Note: the PDK is modified. The flow below ran on IHP SG13G2 with a modified .lib file, in which the cells' delays, pin capacitances and power were randomly rescaled. The results are therefore not those of the original IHP SG13G2. The other PDK files (.lef, .gds, wire RC) are unchanged.

**src/rtl/id_ex_stage_if.sv**
```systemverilog
// id_ex_stage_if: ID-side inputs, forward paths, EX handshake and registered EX outputs of the ID/EX stage; master drives the stage, slave is the stage
interface id_ex_stage_if #(
    parameter int XLEN = 32,
    parameter int REG_AW = 5,
    parameter int CNT_W = 32
);
    logic              id_valid_i;
    logic [XLEN-1:0]   id_pc_i;
    logic [31:0]       id_inst_i;
    logic [REG_AW-1:0] id_rs1_addr_i;
    logic [REG_AW-1:0] id_rs2_addr_i;
    logic              id_rs1_used_i;
    logic              id_rs2_used_i;
    logic [XLEN-1:0]   id_rs1_data_i;
    logic [XLEN-1:0]   id_rs2_data_i;
    logic [XLEN-1:0]   id_imm_i;
    logic [REG_AW-1:0] id_rd_addr_i;
    logic              id_wb_en_i;
    logic              id_is_load_i;
    logic              ex_fwd_en_i;
    logic [REG_AW-1:0] ex_fwd_rd_i;
    logic [XLEN-1:0]   ex_fwd_data_i;
    logic              mem_fwd_en_i;
    logic [REG_AW-1:0] mem_fwd_rd_i;
    logic [XLEN-1:0]   mem_fwd_data_i;
    logic              ex_ready_i;
    logic              flush_i;
    logic              stall_o;
    logic              ex_valid_o;
    logic [XLEN-1:0]   ex_pc_o;
    logic [31:0]       ex_inst_o;
    logic [XLEN-1:0]   ex_rs1_data_o;
    logic [XLEN-1:0]   ex_rs2_data_o;
    logic [XLEN-1:0]   ex_imm_o;
    logic [REG_AW-1:0] ex_rd_addr_o;
    logic              ex_wb_en_o;
    logic              ex_is_load_o;
    logic [CNT_W-1:0]  bubble_cnt_o;
    modport master (
        output id_valid_i, id_pc_i, id_inst_i, id_rs1_addr_i, id_rs2_addr_i, id_rs1_used_i, id_rs2_used_i,
               id_rs1_data_i, id_rs2_data_i, id_imm_i, id_rd_addr_i, id_wb_en_i, id_is_load_i,
               ex_fwd_en_i, ex_fwd_rd_i, ex_fwd_data_i, mem_fwd_en_i, mem_fwd_rd_i, mem_fwd_data_i,
               ex_ready_i, flush_i,
        input  stall_o, ex_valid_o, ex_pc_o, ex_inst_o, ex_rs1_data_o, ex_rs2_data_o, ex_imm_o,
               ex_rd_addr_o, ex_wb_en_o, ex_is_load_o, bubble_cnt_o
    );
    modport slave (
        input  id_valid_i, id_pc_i, id_inst_i, id_rs1_addr_i, id_rs2_addr_i, id_rs1_used_i, id_rs2_used_i,
               id_rs1_data_i, id_rs2_data_i, id_imm_i, id_rd_addr_i, id_wb_en_i, id_is_load_i,
               ex_fwd_en_i, ex_fwd_rd_i, ex_fwd_data_i, mem_fwd_en_i, mem_fwd_rd_i, mem_fwd_data_i,
               ex_ready_i, flush_i,
        output stall_o, ex_valid_o, ex_pc_o, ex_inst_o, ex_rs1_data_o, ex_rs2_data_o, ex_imm_o,
               ex_rd_addr_o, ex_wb_en_o, ex_is_load_o, bubble_cnt_o
    );
endinterface

```
**src/rtl/id_ex_stage.sv**
```systemverilog
// id_ex_stage: ID/EX pipeline register with capture-time forwarding, load-use bubble, back-pressure hold, flush and saturating bubble count (ports: clk, rest, bus slave)
module id_ex_stage #(
    parameter int XLEN = 32,
    parameter int REG_AW = 5,
    parameter int CNT_W = 32
) (
    input logic          clk,
    input logic          rest,
    id_ex_stage_if.slave bus
);
    typedef enum logic {RUN, BUBBLE} state_t;
    state_t state;
    logic hazard;
    logic [XLEN-1:0] rs1_fwd, rs2_fwd;
    always_comb begin
        hazard = state == RUN && bus.ex_valid_o && bus.ex_is_load_o && bus.ex_rd_addr_o != '0 && bus.id_valid_i &&
                 ((bus.id_rs1_used_i && bus.id_rs1_addr_i == bus.ex_rd_addr_o) ||
                  (bus.id_rs2_used_i && bus.id_rs2_addr_i == bus.ex_rd_addr_o));
        bus.stall_o = !rest && !bus.flush_i && (hazard || (!bus.ex_ready_i && bus.id_valid_i));
        rs1_fwd = bus.id_rs1_addr_i == '0 ? '0 :
                  bus.ex_fwd_en_i && bus.ex_fwd_rd_i == bus.id_rs1_addr_i ? bus.ex_fwd_data_i :
                  bus.mem_fwd_en_i && bus.mem_fwd_rd_i == bus.id_rs1_addr_i ? bus.mem_fwd_data_i : bus.id_rs1_data_i;
        rs2_fwd = bus.id_rs2_addr_i == '0 ? '0 :
                  bus.ex_fwd_en_i && bus.ex_fwd_rd_i == bus.id_rs2_addr_i ? bus.ex_fwd_data_i :
                  bus.mem_fwd_en_i && bus.mem_fwd_rd_i == bus.id_rs2_addr_i ? bus.mem_fwd_data_i : bus.id_rs2_data_i;
    end
    always_ff @(posedge clk) begin
        if (rest) begin
            state             <= RUN;
            bus.ex_valid_o    <= 1'b0;
            bus.ex_pc_o       <= '0;
            bus.ex_inst_o     <= '0;
            bus.ex_rs1_data_o <= '0;
            bus.ex_rs2_data_o <= '0;
            bus.ex_imm_o      <= '0;
            bus.ex_rd_addr_o  <= '0;
            bus.ex_wb_en_o    <= 1'b0;
            bus.ex_is_load_o  <= 1'b0;
            bus.bubble_cnt_o  <= '0;
        end else if (bus.flush_i) begin
            state            <= RUN;
            bus.ex_valid_o   <= 1'b0;
            bus.ex_wb_en_o   <= 1'b0;
            bus.ex_is_load_o <= 1'b0;
        end else if (bus.ex_ready_i) begin
            if (hazard) begin
                state            <= BUBBLE;
                bus.ex_valid_o   <= 1'b0;
                bus.ex_wb_en_o   <= 1'b0;
                bus.ex_is_load_o <= 1'b0;
                bus.bubble_cnt_o <= &bus.bubble_cnt_o ? bus.bubble_cnt_o : bus.bubble_cnt_o + CNT_W'(1);
            end else begin
                state             <= RUN;
                bus.ex_valid_o    <= bus.id_valid_i;
                bus.ex_pc_o       <= bus.id_pc_i;
                bus.ex_inst_o     <= bus.id_inst_i;
                bus.ex_rs1_data_o <= rs1_fwd;
                bus.ex_rs2_data_o <= rs2_fwd;
                bus.ex_imm_o      <= bus.id_imm_i;
                bus.ex_rd_addr_o  <= bus.id_rd_addr_i;
                bus.ex_wb_en_o    <= bus.id_valid_i && bus.id_wb_en_i;
                bus.ex_is_load_o  <= bus.id_valid_i && bus.id_is_load_i;
            end
        end
    end
endmodule

```
**src/flat_wrapper.sv**
```systemverilog
// flat-port wrapper written by rule: the top's interface ports become plain ports
module id_ex_stage_flat 
#(
    parameter int XLEN = 32,
    parameter int REG_AW = 5,
    parameter int CNT_W = 32
)
  (clk, rest, bus_id_valid_i, bus_id_pc_i, bus_id_inst_i, bus_id_rs1_addr_i, bus_id_rs2_addr_i, bus_id_rs1_used_i, bus_id_rs2_used_i, bus_id_rs1_data_i, bus_id_rs2_data_i, bus_id_imm_i, bus_id_rd_addr_i, bus_id_wb_en_i, bus_id_is_load_i, bus_ex_fwd_en_i, bus_ex_fwd_rd_i, bus_ex_fwd_data_i, bus_mem_fwd_en_i, bus_mem_fwd_rd_i, bus_mem_fwd_data_i, bus_ex_ready_i, bus_flush_i, bus_stall_o, bus_ex_valid_o, bus_ex_pc_o, bus_ex_inst_o, bus_ex_rs1_data_o, bus_ex_rs2_data_o, bus_ex_imm_o, bus_ex_rd_addr_o, bus_ex_wb_en_o, bus_ex_is_load_o, bus_bubble_cnt_o);
  id_ex_stage_if #(.XLEN(XLEN), .REG_AW(REG_AW), .CNT_W(CNT_W)) bus_i ();
  input logic clk;
  input logic rest;
  input wire logic [$bits(bus_i.id_valid_i)-1:0] bus_id_valid_i;
  input wire logic [$bits(bus_i.id_pc_i)-1:0] bus_id_pc_i;
  input wire logic [$bits(bus_i.id_inst_i)-1:0] bus_id_inst_i;
  input wire logic [$bits(bus_i.id_rs1_addr_i)-1:0] bus_id_rs1_addr_i;
  input wire logic [$bits(bus_i.id_rs2_addr_i)-1:0] bus_id_rs2_addr_i;
  input wire logic [$bits(bus_i.id_rs1_used_i)-1:0] bus_id_rs1_used_i;
  input wire logic [$bits(bus_i.id_rs2_used_i)-1:0] bus_id_rs2_used_i;
  input wire logic [$bits(bus_i.id_rs1_data_i)-1:0] bus_id_rs1_data_i;
  input wire logic [$bits(bus_i.id_rs2_data_i)-1:0] bus_id_rs2_data_i;
  input wire logic [$bits(bus_i.id_imm_i)-1:0] bus_id_imm_i;
  input wire logic [$bits(bus_i.id_rd_addr_i)-1:0] bus_id_rd_addr_i;
  input wire logic [$bits(bus_i.id_wb_en_i)-1:0] bus_id_wb_en_i;
  input wire logic [$bits(bus_i.id_is_load_i)-1:0] bus_id_is_load_i;
  input wire logic [$bits(bus_i.ex_fwd_en_i)-1:0] bus_ex_fwd_en_i;
  input wire logic [$bits(bus_i.ex_fwd_rd_i)-1:0] bus_ex_fwd_rd_i;
  input wire logic [$bits(bus_i.ex_fwd_data_i)-1:0] bus_ex_fwd_data_i;
  input wire logic [$bits(bus_i.mem_fwd_en_i)-1:0] bus_mem_fwd_en_i;
  input wire logic [$bits(bus_i.mem_fwd_rd_i)-1:0] bus_mem_fwd_rd_i;
  input wire logic [$bits(bus_i.mem_fwd_data_i)-1:0] bus_mem_fwd_data_i;
  input wire logic [$bits(bus_i.ex_ready_i)-1:0] bus_ex_ready_i;
  input wire logic [$bits(bus_i.flush_i)-1:0] bus_flush_i;
  output wire logic [$bits(bus_i.stall_o)-1:0] bus_stall_o;
  output wire logic [$bits(bus_i.ex_valid_o)-1:0] bus_ex_valid_o;
  output wire logic [$bits(bus_i.ex_pc_o)-1:0] bus_ex_pc_o;
  output wire logic [$bits(bus_i.ex_inst_o)-1:0] bus_ex_inst_o;
  output wire logic [$bits(bus_i.ex_rs1_data_o)-1:0] bus_ex_rs1_data_o;
  output wire logic [$bits(bus_i.ex_rs2_data_o)-1:0] bus_ex_rs2_data_o;
  output wire logic [$bits(bus_i.ex_imm_o)-1:0] bus_ex_imm_o;
  output wire logic [$bits(bus_i.ex_rd_addr_o)-1:0] bus_ex_rd_addr_o;
  output wire logic [$bits(bus_i.ex_wb_en_o)-1:0] bus_ex_wb_en_o;
  output wire logic [$bits(bus_i.ex_is_load_o)-1:0] bus_ex_is_load_o;
  output wire logic [$bits(bus_i.bubble_cnt_o)-1:0] bus_bubble_cnt_o;
  assign bus_i.id_valid_i = bus_id_valid_i;
  assign bus_i.id_pc_i = bus_id_pc_i;
  assign bus_i.id_inst_i = bus_id_inst_i;
  assign bus_i.id_rs1_addr_i = bus_id_rs1_addr_i;
  assign bus_i.id_rs2_addr_i = bus_id_rs2_addr_i;
  assign bus_i.id_rs1_used_i = bus_id_rs1_used_i;
  assign bus_i.id_rs2_used_i = bus_id_rs2_used_i;
  assign bus_i.id_rs1_data_i = bus_id_rs1_data_i;
  assign bus_i.id_rs2_data_i = bus_id_rs2_data_i;
  assign bus_i.id_imm_i = bus_id_imm_i;
  assign bus_i.id_rd_addr_i = bus_id_rd_addr_i;
  assign bus_i.id_wb_en_i = bus_id_wb_en_i;
  assign bus_i.id_is_load_i = bus_id_is_load_i;
  assign bus_i.ex_fwd_en_i = bus_ex_fwd_en_i;
  assign bus_i.ex_fwd_rd_i = bus_ex_fwd_rd_i;
  assign bus_i.ex_fwd_data_i = bus_ex_fwd_data_i;
  assign bus_i.mem_fwd_en_i = bus_mem_fwd_en_i;
  assign bus_i.mem_fwd_rd_i = bus_mem_fwd_rd_i;
  assign bus_i.mem_fwd_data_i = bus_mem_fwd_data_i;
  assign bus_i.ex_ready_i = bus_ex_ready_i;
  assign bus_i.flush_i = bus_flush_i;
  assign bus_stall_o = bus_i.stall_o;
  assign bus_ex_valid_o = bus_i.ex_valid_o;
  assign bus_ex_pc_o = bus_i.ex_pc_o;
  assign bus_ex_inst_o = bus_i.ex_inst_o;
  assign bus_ex_rs1_data_o = bus_i.ex_rs1_data_o;
  assign bus_ex_rs2_data_o = bus_i.ex_rs2_data_o;
  assign bus_ex_imm_o = bus_i.ex_imm_o;
  assign bus_ex_rd_addr_o = bus_i.ex_rd_addr_o;
  assign bus_ex_wb_en_o = bus_i.ex_wb_en_o;
  assign bus_ex_is_load_o = bus_i.ex_is_load_o;
  assign bus_bubble_cnt_o = bus_i.bubble_cnt_o;
  id_ex_stage #(.XLEN(XLEN), .REG_AW(REG_AW), .CNT_W(CNT_W)) u_core (.clk(clk), .rest(rest), .bus(bus_i));
endmodule
```
**config.mk**
```make
export PLATFORM = ihp-sg13g2
export DESIGN_NAME = id_ex_stage_flat
export DESIGN_NICKNAME = d
export VERILOG_FILES = /design/src/rtl/id_ex_stage_if.sv /design/src/rtl/id_ex_stage.sv /design/src/flat_wrapper.sv
export SDC_FILE = /design/constraint.sdc
export NUM_CORES = 1
export LEC_CHECK = 0
export BUFFER_PORTS_ARGS = -buffer_cell sg13g2_buf_4
export CORE_ASPECT_RATIO = 0.6
export CORE_MARGIN = 18
export CORE_UTILIZATION = 35
export CTS_CLUSTER_DIAMETER = 100
export DETAILED_ROUTE_END_ITERATION = 8
export GPL_TIMING_DRIVEN = 1
export LIB_FILES = /design/modified/sg13g2_stdcell_typ_1p20V_25C.lib
export PLACE_DENSITY = 0.71
export SLEW_MARGIN = 10
export SYNTH_ARGS = -nofsm -noshare
export SYNTH_HDL_FRONTEND = slang
export SYNTH_SLANG_ARGS = --single-unit
```
**constraint.sdc**
```tcl
create_clock -name clk -period 3.3 [get_ports clk]
set_input_delay 0.66 -clock clk [delete_from_list [all_inputs] [get_ports clk]]
set_output_delay 0.66 -clock clk [all_outputs]
set_load 0.05 [all_outputs]
```
**ihp-sg13g2_excerpts/config.mk**
```make
# Excerpt of ihp-sg13g2/config.mk
# The design's config.mk overrides what is set with ?=.
export DONT_USE_CELLS += \
sg13g2_lgcp_1 \
sg13g2_sighold \
sg13g2_slgcp_1 \
sg13g2_dfrbp_2
export IO_PLACER_V ?= Metal2
export IO_PLACER_H ?= Metal3
export CORE_MARGIN ?= 17.5
export PLACE_DENSITY ?= 0.65
export MIN_ROUTING_LAYER    ?= Metal2
export MAX_ROUTING_LAYER    ?= Metal5
```
**ihp-sg13g2_excerpts/tech.lef**
```lef
# Excerpt of ihp-sg13g2/lef/sg13g2_tech.lef
LAYER Metal1
  TYPE ROUTING ;
  DIRECTION HORIZONTAL ;
  PITCH 0.42 ;
  WIDTH 0.16 ;
END Metal1
LAYER Metal2
  TYPE ROUTING ;
  DIRECTION VERTICAL ;
  PITCH 0.48 ;
  WIDTH 0.20 ;
END Metal2
LAYER Metal3
  TYPE ROUTING ;
  DIRECTION HORIZONTAL ;
  PITCH 0.42 ;
  WIDTH 0.20 ;
END Metal3
LAYER Metal4
  TYPE ROUTING ;
  DIRECTION VERTICAL ;
  PITCH 0.48 ;
  WIDTH 0.20 ;
END Metal4
LAYER Metal5
  TYPE ROUTING ;
  DIRECTION HORIZONTAL ;
  PITCH 0.42 ;
  WIDTH 0.20 ;
END Metal5
# Excerpt of ihp-sg13g2/lef/sg13g2_stdcell.lef
SITE CoreSite
  CLASS CORE ;
  SIZE 0.48 BY 3.78 ;
END CoreSite
```
**ihp-sg13g2_excerpts/setRC.tcl**
```tcl
# Excerpt of ihp-sg13g2/setRC.tcl
# Resistance in kohm and capacitance in pF, per um of wire. Final timing uses extracted values instead.
set_layer_rc -layer Metal2 -resistance 2.53519E-03 -capacitance 1.69121E-04
set_layer_rc -layer Metal3 -resistance 1.54329E-03 -capacitance 1.82832E-04
set_layer_rc -layer Metal4 -resistance 6.31424E-04 -capacitance 1.66454E-04
set_layer_rc -layer Metal5 -resistance 6.84051E-04 -capacitance 8.57431E-05
set_wire_rc -signal -resistance 2.07259E-03 -capacitance 1.73072E-04
set_wire_rc -clock -resistance 2.48603E-03 -capacitance 1.44812E-04
```
**ihp-sg13g2_excerpts/modified/cells.lib**
```liberty
/* modified .lib (not the original values) */
/* An excerpt, not the whole library; the values are the modified ones that the flow read. It holds,
   for a selection of cell families, the type with the most instances after synthesis of the first
   run. Some cells of the worst setup path after layout of the first run are included. Delay tables
   are given for some arcs of that path, cut to the rows and columns near its slews and loads. Of an
   arc's conditions, only those that set its delay on the path are kept. The other tables are
   samples, cut to their first index points. Everything else is left out. */
/* /design/modified/sg13g2_stdcell_typ_1p20V_25C.lib (modified) */
library (sg13g2_stdcell_typ_1p20V_25C) {
  delay_model : table_lookup;
  capacitive_load_unit (1,pf);
  leakage_power_unit : "1pW";
  time_unit : "1ns";
  voltage_unit : "1V";
  input_threshold_pct_fall : 50;
  input_threshold_pct_rise : 50;
  nom_voltage : 1.2;
  output_threshold_pct_fall : 50;
  output_threshold_pct_rise : 50;
  slew_lower_threshold_pct_fall : 20;
  slew_lower_threshold_pct_rise : 20;
  slew_upper_threshold_pct_fall : 80;
  slew_upper_threshold_pct_rise : 80;
  power_lut_template (POWER_7x7ds1) {
    variable_1 : input_transition_time;
    variable_2 : total_output_net_capacitance;
  }
  lu_table_template (TIMING_DELAY_7x7ds1) {
    variable_1 : input_net_transition;
    variable_2 : total_output_net_capacitance;
  }
  power_lut_template (passive_POWER_7x1ds1) {
    variable_1 : input_transition_time;
  }
  cell (sg13g2_a21oi_1) {
    area : 9.072;
    cell_leakage_power : 132.793;
    pin (Y) {
      direction : "output";
      function : "!((A1*A2)+B1)";
      max_capacitance : 0.3;
      timing () {
        related_pin : "A2";
        timing_sense : negative_unate;
        timing_type : combinational;
        cell_rise (TIMING_DELAY_7x7ds1) {
          index_1 ("0.0186, 0.0966");
          index_2 ("0.001, 0.0234, 0.039");
          values ( \
            "0.101649, 0.344934, 0.512076", \
            "0.15378, 0.406328, 0.573731" \
          );
        }
      }
    }
    pin (A1) {
      direction : "input";
      capacitance : 0.00304406;
    }
    pin (A2) {
      direction : "input";
      capacitance : 0.00307998;
    }
    pin (B1) {
      direction : "input";
      capacitance : 0.00290707;
    }
  }
  cell (sg13g2_a22oi_1) {
    area : 10.8486;
    pin (Y) {
      direction : "output";
      function : "!((A1*A2)+(B1*B2))";
      max_capacitance : 0.3;
      timing () {
        related_pin : "A1";
        timing_sense : negative_unate;
        timing_type : combinational;
        when : "(A2 * B1)";
        cell_fall (TIMING_DELAY_7x7ds1) {
          index_1 ("0.174, 0.3294, 0.6408");
          index_2 ("0.001, 0.0234, 0.039");
          values ( \
            "0.178463, 0.40537, 0.530891", \
            "0.231553, 0.515811, 0.66158", \
            "0.305725, 0.681475, 0.864257" \
          );
        }
      }
    }
    pin (A1) {
      direction : "input";
      capacitance : 0.00313465;
    }
    pin (A2) {
      direction : "input";
      capacitance : 0.00312665;
    }
    pin (B1) {
      direction : "input";
      capacitance : 0.00306825;
    }
    pin (B2) {
      direction : "input";
      capacitance : 0.00304554;
    }
  }
  cell (sg13g2_and2_1) {
    area : 9.072;
    cell_leakage_power : 217.424;
    pin (X) {
      direction : "output";
      function : "(A*B)";
      max_capacitance : 0.3;
      timing () {
        related_pin : "A";
        timing_sense : positive_unate;
        timing_type : combinational;
        cell_rise (TIMING_DELAY_7x7ds1) {
          index_1 ("0.0186, 0.0966");
          index_2 ("0.001, 0.0234, 0.039");
          values ( \
            "0.112706, 0.229639, 0.303934", \
            "0.167428, 0.286017, 0.360182" \
          );
        }
      }
      internal_power () {
        related_pin : "B";
        rise_power (POWER_7x7ds1) {
          index_1 ("0.0186, 0.0966, 0.174");
          index_2 ("0.001, 0.0234, 0.039");
          values ( \
            "0.00802574, 0.00843911, 0.00844152", \
            "0.00777254, 0.00814257, 0.00824151", \
            "0.00772641, 0.00803486, 0.00807057" \
          );
        }
      }
    }
    pin (A) {
      direction : "input";
      capacitance : 0.0019832;
    }
    pin (B) {
      direction : "input";
      capacitance : 0.00197817;
    }
  }
  cell (sg13g2_buf_1) {
    area : 7.2576;
    cell_leakage_power : 148.928;
    pin (X) {
      direction : "output";
      function : "A";
      max_capacitance : 0.3;
      timing () {
        related_pin : "A";
        timing_sense : positive_unate;
        timing_type : combinational;
        cell_fall (TIMING_DELAY_7x7ds1) {
          index_1 ("0.174, 0.3294");
          index_2 ("0.001, 0.0234, 0.039");
          values ( \
            "0.109638, 0.170003, 0.206463", \
            "0.138034, 0.202373, 0.238734" \
          );
        }
      }
    }
    pin (A) {
      direction : "input";
      capacitance : 0.00258026;
    }
  }
  cell (sg13g2_dfrbpq_1) {
    area : 48.9888;
    cell_leakage_power : 730.038;
    pin (Q) {
      direction : "output";
      function : "IQ";
      max_capacitance : 0.3;
      timing () {
        related_pin : "CLK";
        timing_sense : non_unate;
        timing_type : rising_edge;
        cell_rise (TIMING_DELAY_7x7ds1) {
          index_1 ("0.0186, 0.0966, 0.174");
          index_2 ("0.001, 0.0234, 0.039");
          values ( \
            "0.206332, 0.292454, 0.349631", \
            "0.255926, 0.342807, 0.400137", \
            "0.289809, 0.37653, 0.433846" \
          );
        }
      }
    }
    pin (CLK) {
      direction : "input";
      capacitance : 0.00213265;
      internal_power () {
        rise_power (passive_POWER_7x1ds1) {
          index_1 ("0.0186, 0.0966, 0.174");
          values ( \
            "0.0114887, 0.0110869, 0.0111144" \
          );
        }
      }
    }
    pin (D) {
      direction : "input";
      capacitance : 0.00109311;
    }
    pin (RESET_B) {
      direction : "input";
      capacitance : 0.00391673;
    }
    ff (IQ,IQN) {
      clear : "RESET_B'";
      clocked_on : "CLK";
      next_state : "D";
    }
  }
  cell (sg13g2_inv_1) {
    area : 5.4432;
    cell_leakage_power : 97.0249;
    pin (Y) {
      direction : "output";
      function : "!(A)";
      max_capacitance : 0.3;
      timing () {
        related_pin : "A";
        timing_sense : negative_unate;
        timing_type : combinational;
        cell_rise (TIMING_DELAY_7x7ds1) {
          index_1 ("0.0186, 0.0966, 0.174");
          index_2 ("0.001, 0.0234, 0.039");
          values ( \
            "0.0228268, 0.0942356, 0.142232", \
            "0.0442151, 0.141391, 0.1913", \
            "0.0548998, 0.178743, 0.234473" \
          );
        }
      }
    }
    pin (A) {
      direction : "input";
      capacitance : 0.00298215;
    }
  }
  cell (sg13g2_mux2_1) {
    area : 18.144;
    cell_leakage_power : 327.631;
    pin (X) {
      direction : "output";
      function : "(!S*A0)+(S*A1)";
      max_capacitance : 0.3;
      timing () {
        related_pin : "A0";
        timing_sense : positive_unate;
        timing_type : combinational;
        cell_rise (TIMING_DELAY_7x7ds1) {
          index_1 ("0.0186, 0.0966");
          index_2 ("0.001, 0.0234, 0.039");
          values ( \
            "0.139195, 0.263619, 0.341827", \
            "0.201765, 0.326775, 0.405154" \
          );
        }
      }
      internal_power () {
        related_pin : "S";
        rise_power (POWER_7x7ds1) {
          index_1 ("0.0186, 0.0966");
          index_2 ("0.001, 0.0234, 0.039");
          values ( \
            "0.0104383, 0.010876, 0.0109076", \
            "0.0103332, 0.0107487, 0.0108159" \
          );
        }
      }
    }
    pin (A0) {
      direction : "input";
      capacitance : 0.00297519;
    }
    pin (A1) {
      direction : "input";
      capacitance : 0.00308653;
    }
    pin (S) {
      direction : "input";
      capacitance : 0.00540383;
    }
  }
  cell (sg13g2_nand2_1) {
    area : 7.2576;
    cell_leakage_power : 103.182;
    pin (Y) {
      direction : "output";
      function : "!(A*B)";
      max_capacitance : 0.3;
      timing () {
        related_pin : "A";
        timing_sense : negative_unate;
        timing_type : combinational;
        cell_rise (TIMING_DELAY_7x7ds1) {
          index_1 ("0.0186, 0.0966");
          index_2 ("0.001, 0.0234");
          values ( \
            "0.0306693, 0.117261", \
            "0.0590026, 0.174843" \
          );
        }
      }
    }
    pin (A) {
      direction : "input";
      capacitance : 0.0024819;
    }
    pin (B) {
      direction : "input";
      capacitance : 0.00256118;
    }
  }
  cell (sg13g2_nor2_1) {
    area : 7.2576;
    cell_leakage_power : 85.4112;
    pin (Y) {
      direction : "output";
      function : "!(A+B)";
      max_capacitance : 0.3;
    }
    pin (A) {
      direction : "input";
      capacitance : 0.00322312;
    }
    pin (B) {
      direction : "input";
      capacitance : 0.0030942;
    }
  }
  cell (sg13g2_nor4_1) {
    area : 10.8864;
    pin (Y) {
      direction : "output";
      function : "!(A+B+C+D)";
      max_capacitance : 0.3;
      timing () {
        related_pin : "A";
        timing_sense : negative_unate;
        timing_type : combinational;
        cell_rise (TIMING_DELAY_7x7ds1) {
          index_1 ("0.0966, 0.174");
          index_2 ("0.001, 0.0234");
          values ( \
            "0.230092, 0.666137", \
            "0.25756, 0.697611" \
          );
        }
      }
    }
    pin (A) {
      direction : "input";
      capacitance : 0.00316595;
    }
    pin (B) {
      direction : "input";
      capacitance : 0.00318318;
    }
    pin (C) {
      direction : "input";
      capacitance : 0.00315067;
    }
    pin (D) {
      direction : "input";
      capacitance : 0.00300255;
    }
  }
  cell (sg13g2_o21ai_1) {
    area : 9.072;
    cell_leakage_power : 169.698;
    pin (Y) {
      direction : "output";
      function : "!((A1+A2)*B1)";
      max_capacitance : 0.3;
      timing () {
        related_pin : "A1";
        timing_sense : negative_unate;
        timing_type : combinational;
        cell_rise (TIMING_DELAY_7x7ds1) {
          index_1 ("0.0186, 0.0966, 0.174");
          index_2 ("0.001, 0.0234");
          values ( \
            "0.0842203, 0.28177", \
            "0.120139, 0.3226", \
            "0.143494, 0.357544" \
          );
        }
      }
    }
    pin (A1) {
      direction : "input";
      capacitance : 0.00323669;
    }
    pin (A2) {
      direction : "input";
      capacitance : 0.00320698;
    }
    pin (B1) {
      direction : "input";
      capacitance : 0.00308124;
    }
  }
  cell (sg13g2_or2_1) {
    area : 9.072;
    cell_leakage_power : 195.321;
    pin (X) {
      direction : "output";
      function : "(A+B)";
      max_capacitance : 0.3;
      timing () {
        related_pin : "A";
        timing_sense : positive_unate;
        timing_type : combinational;
        cell_fall (TIMING_DELAY_7x7ds1) {
          index_1 ("0.0186, 0.0966");
          index_2 ("0.001, 0.0234");
          values ( \
            "0.138165, 0.23449", \
            "0.181911, 0.279461" \
          );
        }
      }
    }
    pin (A) {
      direction : "input";
      capacitance : 0.00222187;
    }
    pin (B) {
      direction : "input";
      capacitance : 0.00206741;
    }
  }
  cell (sg13g2_tiehi) {
    area : 7.2576;
    cell_leakage_power : 60.3887;
    pin (L_HI) {
      direction : "output";
      function : "1";
    }
  }
  cell (sg13g2_xnor2_1) {
    area : 14.5152;
    cell_leakage_power : 362.267;
    pin (Y) {
      direction : "output";
      function : "!(A^B)";
      max_capacitance : 0.3;
    }
    pin (A) {
      direction : "input";
      capacitance : 0.00539692;
    }
    pin (B) {
      direction : "input";
      capacitance : 0.00488478;
    }
  }
  cell (sg13g2_xor2_1) {
    area : 14.5152;
    pin (X) {
      direction : "output";
      function : "(A^B)";
      max_capacitance : 0.3;
      timing () {
        related_pin : "B";
        timing_sense : positive_unate;
        timing_type : combinational;
        when : "!A";
        cell_fall (TIMING_DELAY_7x7ds1) {
          index_1 ("0.0186, 0.0966");
          index_2 ("0.001, 0.0234");
          values ( \
            "0.140069, 0.245445", \
            "0.194068, 0.301944" \
          );
        }
      }
    }
    pin (A) {
      direction : "input";
      capacitance : 0.00551546;
    }
    pin (B) {
      direction : "input";
      capacitance : 0.00493019;
    }
  }
}
```
(results with the modified .lib)
======== Word-level counts from Yosys, hierarchy flattened ========
Cells that the tools add are included.
Widths: inputs -> output; s select.
storage, ports and cells
  logic and storage cells ................. 60
  bits in registers ....................... 201
  output and inout port bits .............. 201
  input bits .............................. 260
cells by class
  bitwise gates (word level) .............. 4
  reductions and logical operators ........ 28
  equal/unequal tests ..................... 6
  add/subtract/negate cells ............... 1
  multiplexer cells ....................... 10
operators with widths
  kind                   count
  $mux 32                6
  $add 32x1->32 const B  1
  $reduce_and 32->1      1
  $eq 5x5->1             6
  $logic_and 1x1->1      16
  $logic_not 5->1        2
  $reduce_bool 5->1      1
  $mux 1                 4
  $not 1->1              4
  $reduce_and 4->1       1
  $logic_not 1->1        3
  $reduce_and 3->1       1
  $logic_or 1x1->1       2
  $reduce_or 2->1        1

======== Longest topological paths before layout ========
Gate-level depths: netlist of the first run.
  word-level depth ........................ 8
  mapped depth ............................ 10
  mapped depth without buffers ............ 6

======== Worst setup path after synthesis of the first run ========
Ideal clock, no wire load.
  path type ............................... input -> output
  from .................................... input bus_id_rs1_addr_i[2]
  to ...................................... output bus_stall_o
  stages on the path ...................... 7
  required time ........................... 2.640 ns
  setup slack ............................. 0.254 ns
  arrival ................................. 2.386 ns
  path buffers ............................ 2
  cell sequence ........................... xor2_1 > nor4_1 > a22oi_1 > buf_2 > or2_1 > buf_1 > a21oi_1
between the ends
  cells in the longest elaborated chain, start to end .. 6
ends and longest elaborated chain
  element            line                text
  from (decl)        flat_wrapper.sv:15  input wire logic [$bits(bus_i.id_rs1_addr_i)-1:0] bus_id_rs1_addr_i;
  $eq 5x5->1         id_ex_stage.sv:17   ((bus.id_rs1_used_i && bus.id_rs1_addr_i == bus.ex_rd_addr_o) ||
  $logic_and 1x1->1  id_ex_stage.sv:17
  $logic_or 1x1->1   id_ex_stage.sv:17
  $logic_and 1x1->1  id_ex_stage.sv:16   hazard = state == RUN && bus.ex_valid_o && bus.ex_is_load_o && bus.ex_rd_addr_o != '0 && bus.id_valid_i &&
  $logic_or 1x1->1   id_ex_stage.sv:19   bus.stall_o = !rest && !bus.flush_i && (hazard || (!bus.ex_ready_i && bus.id_valid_i));
  $logic_and 1x1->1  id_ex_stage.sv:19
  to (decl)          flat_wrapper.sv:33  output wire logic [$bits(bus_i.stall_o)-1:0] bus_stall_o;
Every way passes these cells.

======== Worst setup path in the final report of the first run ========
Ends and elaborated chain as after synthesis.

======== The excerpt's cells in the synthesized netlist of the first run ========
instances and area
  library cell      count  area (µm²)
  dfrbpq_1          201    9846.7
  mux2_1            177    3211.5
  and2_1            170    1542.2
  nand2_1           79     573.4
  a21oi_1           70     635.0
  o21ai_1           66     598.8
  buf_1             57     413.7
  nor2_1            35     254.0
  xnor2_1           24     348.4
  xor2_1            24     348.4
  nor4_1            23     250.4
  inv_1             8      43.5
  or2_1             6      54.4
  a22oi_1           2      21.7
  tiehi             1      7.3
  other types (17)  97     1114.0
  all cells         1040   19263.4

======== Cell delays on the worst setup path of the routed design of the first run ========
With extracted wires. A load is pins plus wire; the timer also models wire resistance, so a delay can differ from the table's value at that load.
start of the path
  path type ............................... input -> output
  input arrival ........................... 0.6600 ns
arc by arc
  library cell  arc      edge in and out  input wire delay (ns)  input slew (ns)  fanout  load (pF)  arc delay (ns)  arrival at the output (ns)
  buf_4         A -> X   fall -> fall     0.0001                 0.0001           4       0.0224     0.0711          0.7312
  xor2_1        B -> X   fall -> fall     0.0001                 0.0315           1       0.0047     0.1665          0.8978
  nor4_1        A -> Y   fall -> rise     0.0000                 0.1182           1       0.0080     0.3744          1.2722
  a22oi_1       A1 -> Y  rise -> fall     0.0001                 0.3222           1       0.0098     0.3392          1.6116
  buf_1         A -> X   fall -> fall     0.0001                 0.2380           3       0.0181     0.1684          1.7800
  or2_1         A -> X   fall -> fall     0.0004                 0.0712           4       0.0144     0.2256          2.0061
  a21oi_1       A2 -> Y  fall -> rise     0.0001                 0.0941           1       0.0048     0.1949          2.2011
  buf_4         A -> X   rise -> rise     0.0000                 0.1433           1       0.0648     0.1903          2.3914
at the end point
  arrival ................................. 2.3937 ns
  required time ........................... 2.6400 ns
  setup slack ............................. 0.2463 ns

(results with the modified .lib)
==> flow_summary.ini, run 1 <==
[outcome]
outcome = completed

[worst_hold_path]
worstHoldStart = u_core.bus.ex_rs2_data_o[0]
min_path_type = register to register
whs_path_depth = 2
holdPathEnd = u_core.bus.ex_rs2_data_o[0]

[clocking]
cts_setup_buffers = 0
numCtsBuffers = 31
clock-sinks = 201
hold_buffers = 0
clk_latency_ps = 270
root_buffer = buf_16
ctsResizeCount = 0
cts_max_level = 2
clockBufferDepth = 3
tritoncts = built
clk_pin_slew_ps = 20

[power]
power_mw = 6.92
powerDensity_nw_per_um2 = 237
ir_drop_uv = 4000
power.leakage_nw = 2000

[critical_path]
worstRegToRegCells = 8
critPathKind = input port to output port
critPathMaxFanout = 4
cp_slowest_cell = nor4_1
r2r_end = u_core.bus.ex_rs1_data_o[10]
crit_path_end_kind = output port
cpLargestDelayFamily = simple AND/OR/NAND/NOR gates
worst-path-buf-inv = 3
r2r_slack_ps = 400
slowest_delay_ps = 370
regToRegStartpoint = u_core.bus.ex_rd_addr_o[1]
crit_arrival_ps = 2390
cp_common_cell = buf_4
path_cells = buf_4 -> xor2_1 -> nor4_1 -> a22oi_1 -> buf_1 -> or2_1 -> a21oi_1 -> buf_4
required_ps = 2640
crit_path_start_kind = input port

[drt]
vias_per_cell = 5.24
drcViolationCount = 0
drtIter0Drc = 394
antenna_left = 0
firstDrtPassIters = 5
routed_wl_um = 55200
vias = 9283
wl_per_cell_um = 31.1

[floorplan]
start_util = 0.359
die_area_um2 = 73800
dieWidth_um = 339
row_count = 47
die_h_um = 218
ios = 461
well_tap_count = 0
core_um2 = 53700

[layout]
num-nets-final = 2031
finalInstanceArea_um2 = 29100
area_delta_synth_final_pct = 51.3
num-fill-cells = 2894
drive_gt1_frac = 0.298
diodes = 0

[logic_synthesis]
yosys-top-cells-area = dfrbpq_1 51%, mux2_1 17%, and2_1 8.0%, a21oi_1 3.3%, o21ai_1 3.1%
synth.yosys.seq_area_share = 0.511
yosys.area.top_type_share = 0.511
synth_top_area_cell = dfrbpq_1
synth_area_um2 = 19300
yosys.cell_types.count = 32
synth_ff_type = dfrbpq_1
yosys_warnings = 1
synth_seq_cells = 201
synth_area_per_cell_um2 = 18.5
syn_inst = 1040

[sta]
slew_headroom = 0.646
maxSlewViolCount = 0
grt_setup_unrepaired = false
setup_viol = 0
fin_crit_ps = 3050
drv_fanout = 0
finalCritPeriodShare = 0.925
finalClockSkew_ps = 7.84
fmax_mhz = 327
tns_ps = 0
hold_viol_final = 0
tightest_slew_ps = 887

[global_route]
grt_pass1_vias = 10135
grt_usage = 0.0952
grt-ovfl-total = 0
use_metal2 = 0.235
grt_pass1_wl_um = 80200
antenna_found_initial = 0
grt-busiest-layer = Metal2
grt_util_metal3 = 0.155
grt_max_degree = 9
grt_use_metal4 = 0

[placement]
place_area_um2 = 27600
gp_congestion = 0.596
port_buffers = 460
hpwl_um = 47200

[job]
maxCapViolCount = 0
cell usage in the layout (no fill, tap or decap), types with 3 or more instances in the layout:
master	instances
buf_16	33
a21oi_1	70
and3_1	10
inv_1	8
nand3_1	14
xnor2_1	24
buf_4	460
or2_1	6
nor4_2	3
buf_2	21
buf_8	3
and2_1	170
nor4_1	23
mux2_1	177
nor2b_1	12
nand2_1	79
nor2_1	35
nor3_1	4
tiehi	201
nand2b_1	6
nand4_1	11
o21ai_1	66
buf_1	97
nor3_2	4
dfrbpq_1	201
xor2_1	24
sequential cells by signal (all words and copies together) (netlist names):
| name | cells |
|---|---|
| u_core.state | 1 |
| u_core.bus.ex_valid_o | 1 |
| u_core.bus.ex_pc_o | 32 |
| u_core.bus.ex_imm_o | 32 |
| u_core.bus.ex_inst_o | 32 |
| u_core.bus.ex_rs1_data_o | 32 |
| u_core.bus.ex_rd_addr_o | 5 |
| u_core.bus.ex_is_load_o | 1 |
| u_core.bus.ex_wb_en_o | 1 |
| u_core.bus.ex_rs2_data_o | 32 |
| u_core.bus.bubble_cnt_o | 32 |
cells in the mapped netlist, types with 2 or more instances:
library cell / n
buf_1: 57
a22oi_1: 2
buf_2: 12
and3_1: 10
or4_1: 2
nor2b_1: 12
mux2_1: 177
nor4_1: 23
and2_1: 170
o21ai_1: 66
nand2b_1: 6
or2_1: 6
or2_2: 2
nor2_1: 35
xnor2_1: 24
buf_4: 12
dfrbpq_1: 201
nand3_1: 14
xor2_1: 24
nand4_1: 11
nor4_2: 3
nor3_1: 4
nor3_2: 4
inv_1: 8
a21oi_1: 70
nand2_1: 79
per-layer routing:
metal,routed length [um],vias up
Metal5,9,-
Metal2,30300,4214
Metal1,-,4956
Metal4,637,2
Metal3,24200,111
logic make-up (layout without fill, tap and decap cells):
group / Yosys count / in the layout / synth area share
DFF: 201 / 201 / 0.511
other: 1 / 201 / 0.000377
muxes: 177 / 177 / 0.167
AOI/OAI and AO/OA: 138 / 138 / 0.0652
xor gates and xnor gates: 48 / 48 / 0.0362
buffers and inverters: 90 / 623 / 0.0397
and+or+nand+nor: 385 / 385 / 0.181
where the power goes:
group | total, mW | switching [mW] | internal [mW]
clock network | 2.47 | 0.724 | 1.75
logic | 0.847 | 0.385 | 0.461
registers | 3.60 | 0.0402 | 3.56
total | 6.92 | 1.15 | 5.77
how the worst max path moves through the flow:
stage	start	endpoint	slack, ps	depth (start not counted)
2_1_floorplan	bus_id_rs1_addr_i[2]	bus_stall_o	250	7
3_3_place_gp	bus_id_rs1_addr_i[3]	u_core.bus.ex_rs1_data_o[7]	30	9
3_5_place_dp	bus_id_rs1_addr_i[3]	u_core.bus.bubble_cnt_o[19]	60	9
4_1_cts	u_core.bus.ex_rd_addr_o[1]	bus_stall_o	200	7
5_1_grt	u_core.bus.ex_rd_addr_o[1]	bus_stall_o	30	7
6_report	bus_id_rs1_addr_i[2]	bus_stall_o	250	8
cell type report:
type                    count  area, um^2  share of cell area
flip-flops and latches    201        9850               0.338
multi-input cells         748        8650               0.297
repair buffers            580        7640               0.262
clock buffers              34        1500              0.0516
tie cells                 201        1460              0.0501
inverters                   8        43.5             0.00149
clock inverters             1        10.9            0.000374
per-stage QoR:
step | instances | worst slack (ps) | hold WS (ps) | utilization
2_1_floorplan | 1240 | 254 | 507 | -
3_3_place_gp | 1738 | 33.5 | 371 | 0.514
3_5_place_dp | 1738 | 64.4 | 378 | 0.514
4_1_cts | 1773 | 202 | 388 | 0.542
5_1_grt | 1773 | 33.7 | 404 | 0.542
6_report | 1773 | 246 | 381 | 0.542
tightest hold or removal path, delay by kind of cell, from the launching register on:
family	cells	cell delay (ps)
AOI/OAI and AO/OA	1	50
and+or+nand+nor	1	50
DFF	1	230
Note: power is estimated with default switching activity, not from simulation.
==> run 2: changes to the inputs <==
Clock period 3.3 ns to 3.11 ns, I/O delays scaled along.
(results with the modified .lib)
==> run 2 against run 1 <==
  * Worst setup slack improved by 2.0 ps
  * Cell area is 0.37% higher
  * Non-clock buffer count rose by 5
  * Clock skew down 2.2 ps
  * Critical path type unchanged
  * Hold slack improved by 2.4 ps
  * Combinational power rose by 6.7%
  * Largest cell class unchanged
  * Sequential power rose by 6.1%
==> flow_summary.ini, run 2 (synthesis gave the netlist of run 1 again) <==
[critical_path]
crit_path_end_kind = output port
slowest_delay_ps = 330
crit_path_start_kind = input port
required_ps = 2490
r2r_slack_ps = 320
crit_arrival_ps = 2240
worstRegToRegCells = 9
cp_slowest_cell = a22oi_1
path_cells = buf_4 -> xor2_1 -> nor4_2 -> a22oi_1 -> buf_1 -> or2_1 -> a21oi_1 -> buf_4
cp_common_cell = buf_4
critPathKind = input port to output port
critPathMaxFanout = 4

[worst_hold_path]
min_path_type = register to register
whs_path_depth = 2

[sta]
setup_ws_ps = 248
maxSlewViolCount = 0
hold_viol_final = 0
finalClockSkew_ps = 5.69
grt_setup_unrepaired = false
slew_headroom = 0.766
finalCritPeriodShare = 0.920
setup_viol = 0
drv_fanout = 0
fin_crit_ps = 2860
tightest_slew_ps = 586
fmax_mhz = 349

[clocking]
root_buffer = buf_16
cts_setup_buffers = 0
cts_max_level = 2
numCtsBuffers = 31
clockBufferDepth = 3
tritoncts = built
hold_buffers = 0
clk_pin_slew_ps = 30
clk_latency_ps = 270
ctsResizeCount = 0
clock-sinks = 201

[floorplan]
row_count = 47
well_tap_count = 0
ios = 461
die_area_um2 = 73800
dieWidth_um = 339
core_um2 = 53700
start_util = 0.359
die_h_um = 218

[drt]
drtIter0Drc = 443
vias_per_cell = 5.27
wl_metal3_um = 24900
firstDrtPassIters = 4
antenna_left = 0
vias = 9371
metal2_length_um = 30100
routed_wl_um = 55700
drcViolationCount = 0
wl_per_cell_um = 31.3
wl_metal4_um = 606

[layout]
num-fill-cells = 2935
final_cell_count_no_fill = 1778
mostFrequentLayoutCells = 461 x buf_4, 201 x tiehi, 200 x dfrbpq_1
seq_area_um2 = 9850
multiInputGateArea_um2 = 8670
final_util = 0.544
num-nets-final = 2036
layout_commonest_cell = buf_4
drive_gt1_frac = 0.298
finalInstanceArea_um2 = 29300
area_delta_synth_final_pct = 51.9
diodes = 0

[global_route]
grt_use_metal4 = 0.00133
grt_usage = 0.0950
grt-busiest-layer = Metal2
grt_pass1_vias = 10101
grt_util_metal3 = 0.157
grt-ovfl-total = 0
use_metal2 = 0.230
grt_pass1_wl_um = 79900
grt_max_degree = 9
antenna_found_initial = 0

[placement]
hpwl_um = 47400
gp_congestion = 0.600
dp_cells = 1743
pre_cts_ws_ps = -180
port_buffers = 460
place_area_um2 = 27700

[job]
maxCapViolCount = 0

[power]
ir_drop_uv = 3450
powerDensity_nw_per_um2 = 251
power.leakage_nw = 1980

[outcome]
outcome = completed
run 2: cell types whose count changed in the layout (fill, tap and decap cells not counted), sizes merged:
cell / previous run / this run
buf: 614 / 619
run 2: layout make-up:
| class | instances | share of cell area |
|---|---|---|
| sequential | 201 | 0.337 |
| multi-input combinational | 748 | 0.296 |
| timing repair buffer | 585 | 0.264 |
| clock buffer | 34 | 0.0514 |
| tie | 201 | 0.0499 |
| inverter | 8 | 0.00149 |
| clock inverter | 1 | 0.000372 |
run 2: where the power goes:
| group | switching (mW) | total, mW | internal, mW |
|---|---|---|---|
| sequential | 0.0434 | 3.82 | 3.78 |
| clock | 0.762 | 2.62 | 1.86 |
| combinational | 0.410 | 0.904 | 0.493 |
run 2: path summary, 6_finish.rpt:
check,from,to
min reg2reg,u_core.bus.ex_rs2_data_o[24],u_core.bus.ex_rs2_data_o[24]
max,bus_id_rs1_addr_i[3],bus_stall_o
min,u_core.bus.ex_rs2_data_o[24],u_core.bus.ex_rs2_data_o[24]
max reg2reg,u_core.bus.ex_rd_addr_o[2],u_core.bus.bubble_cnt_o[23]
run 2: worst max-delay path, delay by kind of cell:
kind	cells	cell delay, ps
xor gates and xnor gates	1	200
and+or+nand+nor	2	480
buffers and inverters	3	410
AOI/OAI and AO/OA	2	510
run 2: stage by stage:
step                      power [mW]  TNS, ps  hold slack [ps]
after global routing            7.53        0              406
final                           7.34        0              383
after detailed placement        4.75    -8080              379
after global placement          4.74    -4110              371
after CTS                       7.37        0              389
after floorplan                 4.28        0              507
run 2: metal layers:
| layer | part of all wire | up-vias |
|---|---|---|
| Metal5 | 0 | - |
| Metal4 | 0.011 | 0 |
| Metal3 | 0.45 | 75 |
| Metal2 | 0.54 | 4328 |
| Metal1 | - | 4968 |
==> run 3: changes to the inputs <==
Settings changed: ABC_AREA set to 1, CELL_PAD_IN_SITES_DETAIL_PLACEMENT set to 1, CELL_PAD_IN_SITES_GLOBAL_PLACEMENT set to 1, PLACE_DENSITY 0.71 to 0.87.
(results with the modified .lib)
==> run 3 against run 2 <==
  * Non-clock buffer count is 60 higher
  * Maximum frequency down 1.9%
  * Flip-flop and latch count stayed put
  * Clock power up 2%
  * Hold slack improved by 29 ps
  * Count of clock-buffer cells in the layout is the same
  * Largest power group unchanged
  * Die area grew 6.4%
  * Area after synthesis rose by 7.4%
  * Critical endpoint unchanged
  * Cell area rose by 6.0%
==> flow_summary.ini, run 3 <==
[outcome]
outcome = completed

[critical_path]
crit_path_end_kind = output port
crit_path_start_kind = input port
slowest_delay_ps = 370
crit_start = bus_id_rs2_addr_i[2]
worst-path-buf-inv = 6
cp_common_cell = inv_1
cp_slowest_cell = a221oi_1
regToRegStartpoint = u_core.bus.bubble_cnt_o[0]
path_cells = buf_4 -> inv_1 -> a221oi_1 -> nand4_1 -> nand2_1 -> nand2_1 -> inv_1 -> o21ai_1 -> inv_1 -> nand2_1 -> inv_1 -> buf_4
crit_arrival_ps = 2300
path_depth = 12
cpLargestDelayFamily = simple AND/OR/NAND/NOR gates
critPathMaxFanout = 4
worstRegToRegCells = 21
required_ps = 2490
critPathKind = input port to output port

[power]
comb_power_share = 0.139
powerDensity_nw_per_um2 = 245
power_mw = 7.60
power.leakage_nw = 1880
clock_power_share = 0.353
p_switching_mw = 1.42
ir_drop_uv = 13800
power_frac_seq = 0.508
p_int_mw = 6.18
sw_frac_of_total = 0.187

[floorplan]
row_count = 49
start_util = 0.357
dieWidth_um = 350
die_h_um = 224
core_um2 = 58100
well_tap_count = 0
ios = 461
die_area_um2 = 78500

[logic_synthesis]
synth.yosys.seq_area_share = 0.476
synthTopCellsByCount = 262 x nand2_1, 255 x inv_1, 243 x o21ai_1
synth_top_area_cell = dfrbpq_1
yosys.area.top_type_share = 0.476
yosys-top-cells-area = dfrbpq_1 48%, o21ai_1 11%, nand2_1 9.2%, inv_1 6.7%, nand3_1 6.0%
yosys_warnings = 1
yosysMostFrequentCell = nand2_1
synth_area_um2 = 20700
synth_area_per_cell_um2 = 13.5
synth_seq_cells = 201
yosys.cell_types.count = 31
synth_ff_type = dfrbpq_1
syn_inst = 1537

[sta]
slew_headroom = 0.836
setup_viol = 0
drv_fanout = 0
finalClockSkew_ps = 12.6
maxSlewViolCount = 0
hold_viol_final = 0
fin_hold_ws_ps = 413
tns_ps = 0
tightest_slew_ps = 411
fmax_mhz = 343
finalCritPeriodShare = 0.938
fin_crit_ps = 2920

[placement]
gp_congestion = 0.567
port_buffers = 460
hpwl_um = 60100
place_area_um2 = 29400

[clocking]
clock-sinks = 201
tritoncts = built
clockBufferDepth = 3
root_buffer = buf_16
clk_latency_ps = 270
cts_max_level = 2
clk_pin_slew_ps = 30
hold_buffers = 0
numCtsBuffers = 31

[layout]
mostFrequentLayoutCells = 467 x buf_4, 262 x nand2_1, 255 x inv_1
finalInstanceArea_um2 = 31000
layout_commonest_cell = buf_4
area_delta_synth_final_pct = 49.9
num-nets-final = 2570
diodes = 0
drive_gt1_frac = 0.251

[global_route]
antenna_found_initial = 0
grt_usage = 0.115
grt_pass1_wl_um = 105000
grt_pass1_vias = 13271
grt-ovfl-total = 0
grt_max_degree = 9

[drt]
vias_per_cell = 5.43
metal2_length_um = 38300
wl_metal4_um = 1210
antenna_left = 0
wl_per_cell_um = 30.9
drcViolationCount = 0
routed_wl_um = 71400
drtIter0Drc = 664
firstDrtPassIters = 5
vias = 12544
wl_metal3_um = 31900

[worst_hold_path]
whs_path_depth = 2
min_path_type = register to register
worstHoldStart = u_core.bus.ex_imm_o[8]

[job]
maxCapViolCount = 0
## run 3: cell count changes after synthesis, sizes merged, moves of 23 or more
cell	previous run	this run
nand3	14	136
nand2b	6	89
buf	82	105
xor2	24	1
o21ai	66	243
inv	8	268
nor4	26	3
a21oi	70	114
mux2	177	0
nand2	79	295
and2	170	0
## run 3: path summary, 6_finish.rpt
check	end	slack, ps
max	bus_stall_o	190
min	u_core.bus.ex_imm_o[8]	410
max reg2reg	u_core.bus.bubble_cnt_o[23]	230
min reg2reg	u_core.bus.ex_imm_o[8]	410
## run 3: tightest hold or removal path, cell delays in order (launching register included)
cell      delay (ps)
dfrbpq_1         230
inv_1             40
a21oi_1           90
## run 3: layout make-up
cell class | count | area [um^2]
Tie cell | 201 | 1460
Clock buffer | 34 | 1520
Fill cell | 4190 | 27000
Multi-Input combinational cell | 962 | 8500
Sequential cell | 201 | 9850
Timing Repair Buffer | 645 | 8190
Clock inverter | 1 | 7.26
Inverter | 268 | 1500
## run 3: what timing repair did
action / in CTS / in global routing
endpoints found under the setup margin: 0 / 29
setup buffers: 0 / 10
gates resized for setup: 0 / 2
## run 3: kinds of logic after synthesis
logic type | Yosys count | synth area share
flops | 201 | 0.476
simple gates | 580 | 0.236
buf+inv | 373 | 0.114
xor+xnor | 20 | 0.0140
compound gates | 362 | 0.160
other cells | 1 | 0.000351
## run 3: power groups by stage
stage                     clock network, mW  registers (mW)  logic, mW
final                                  2.68            3.86       1.06
after global routing                   2.80            3.87       1.13
after CTS                              2.70            3.86       1.05
after detailed placement                  0            3.89       1.04
after global placement                    0            3.88       1.02
after floorplan                           0            4.08      0.284
## run 3: layer usage
metal,part of all wire,vias to the layer above,track usage
Metal4,0.017,2,0.00188
Metal1,-,6383,-
Metal5,0.000014,-,0
Metal2,0.54,5951,0.282
Metal3,0.45,208,0.187
## run 3: through the flow
step	cells	util	setup slack, ps
after floorplan	1737	-	375
after global placement	2265	0.506	257
after detailed placement	2267	0.506	1.98
after CTS	2302	0.533	35.8
after global routing	2312	0.534	-80.5
final	2312	0.534	192
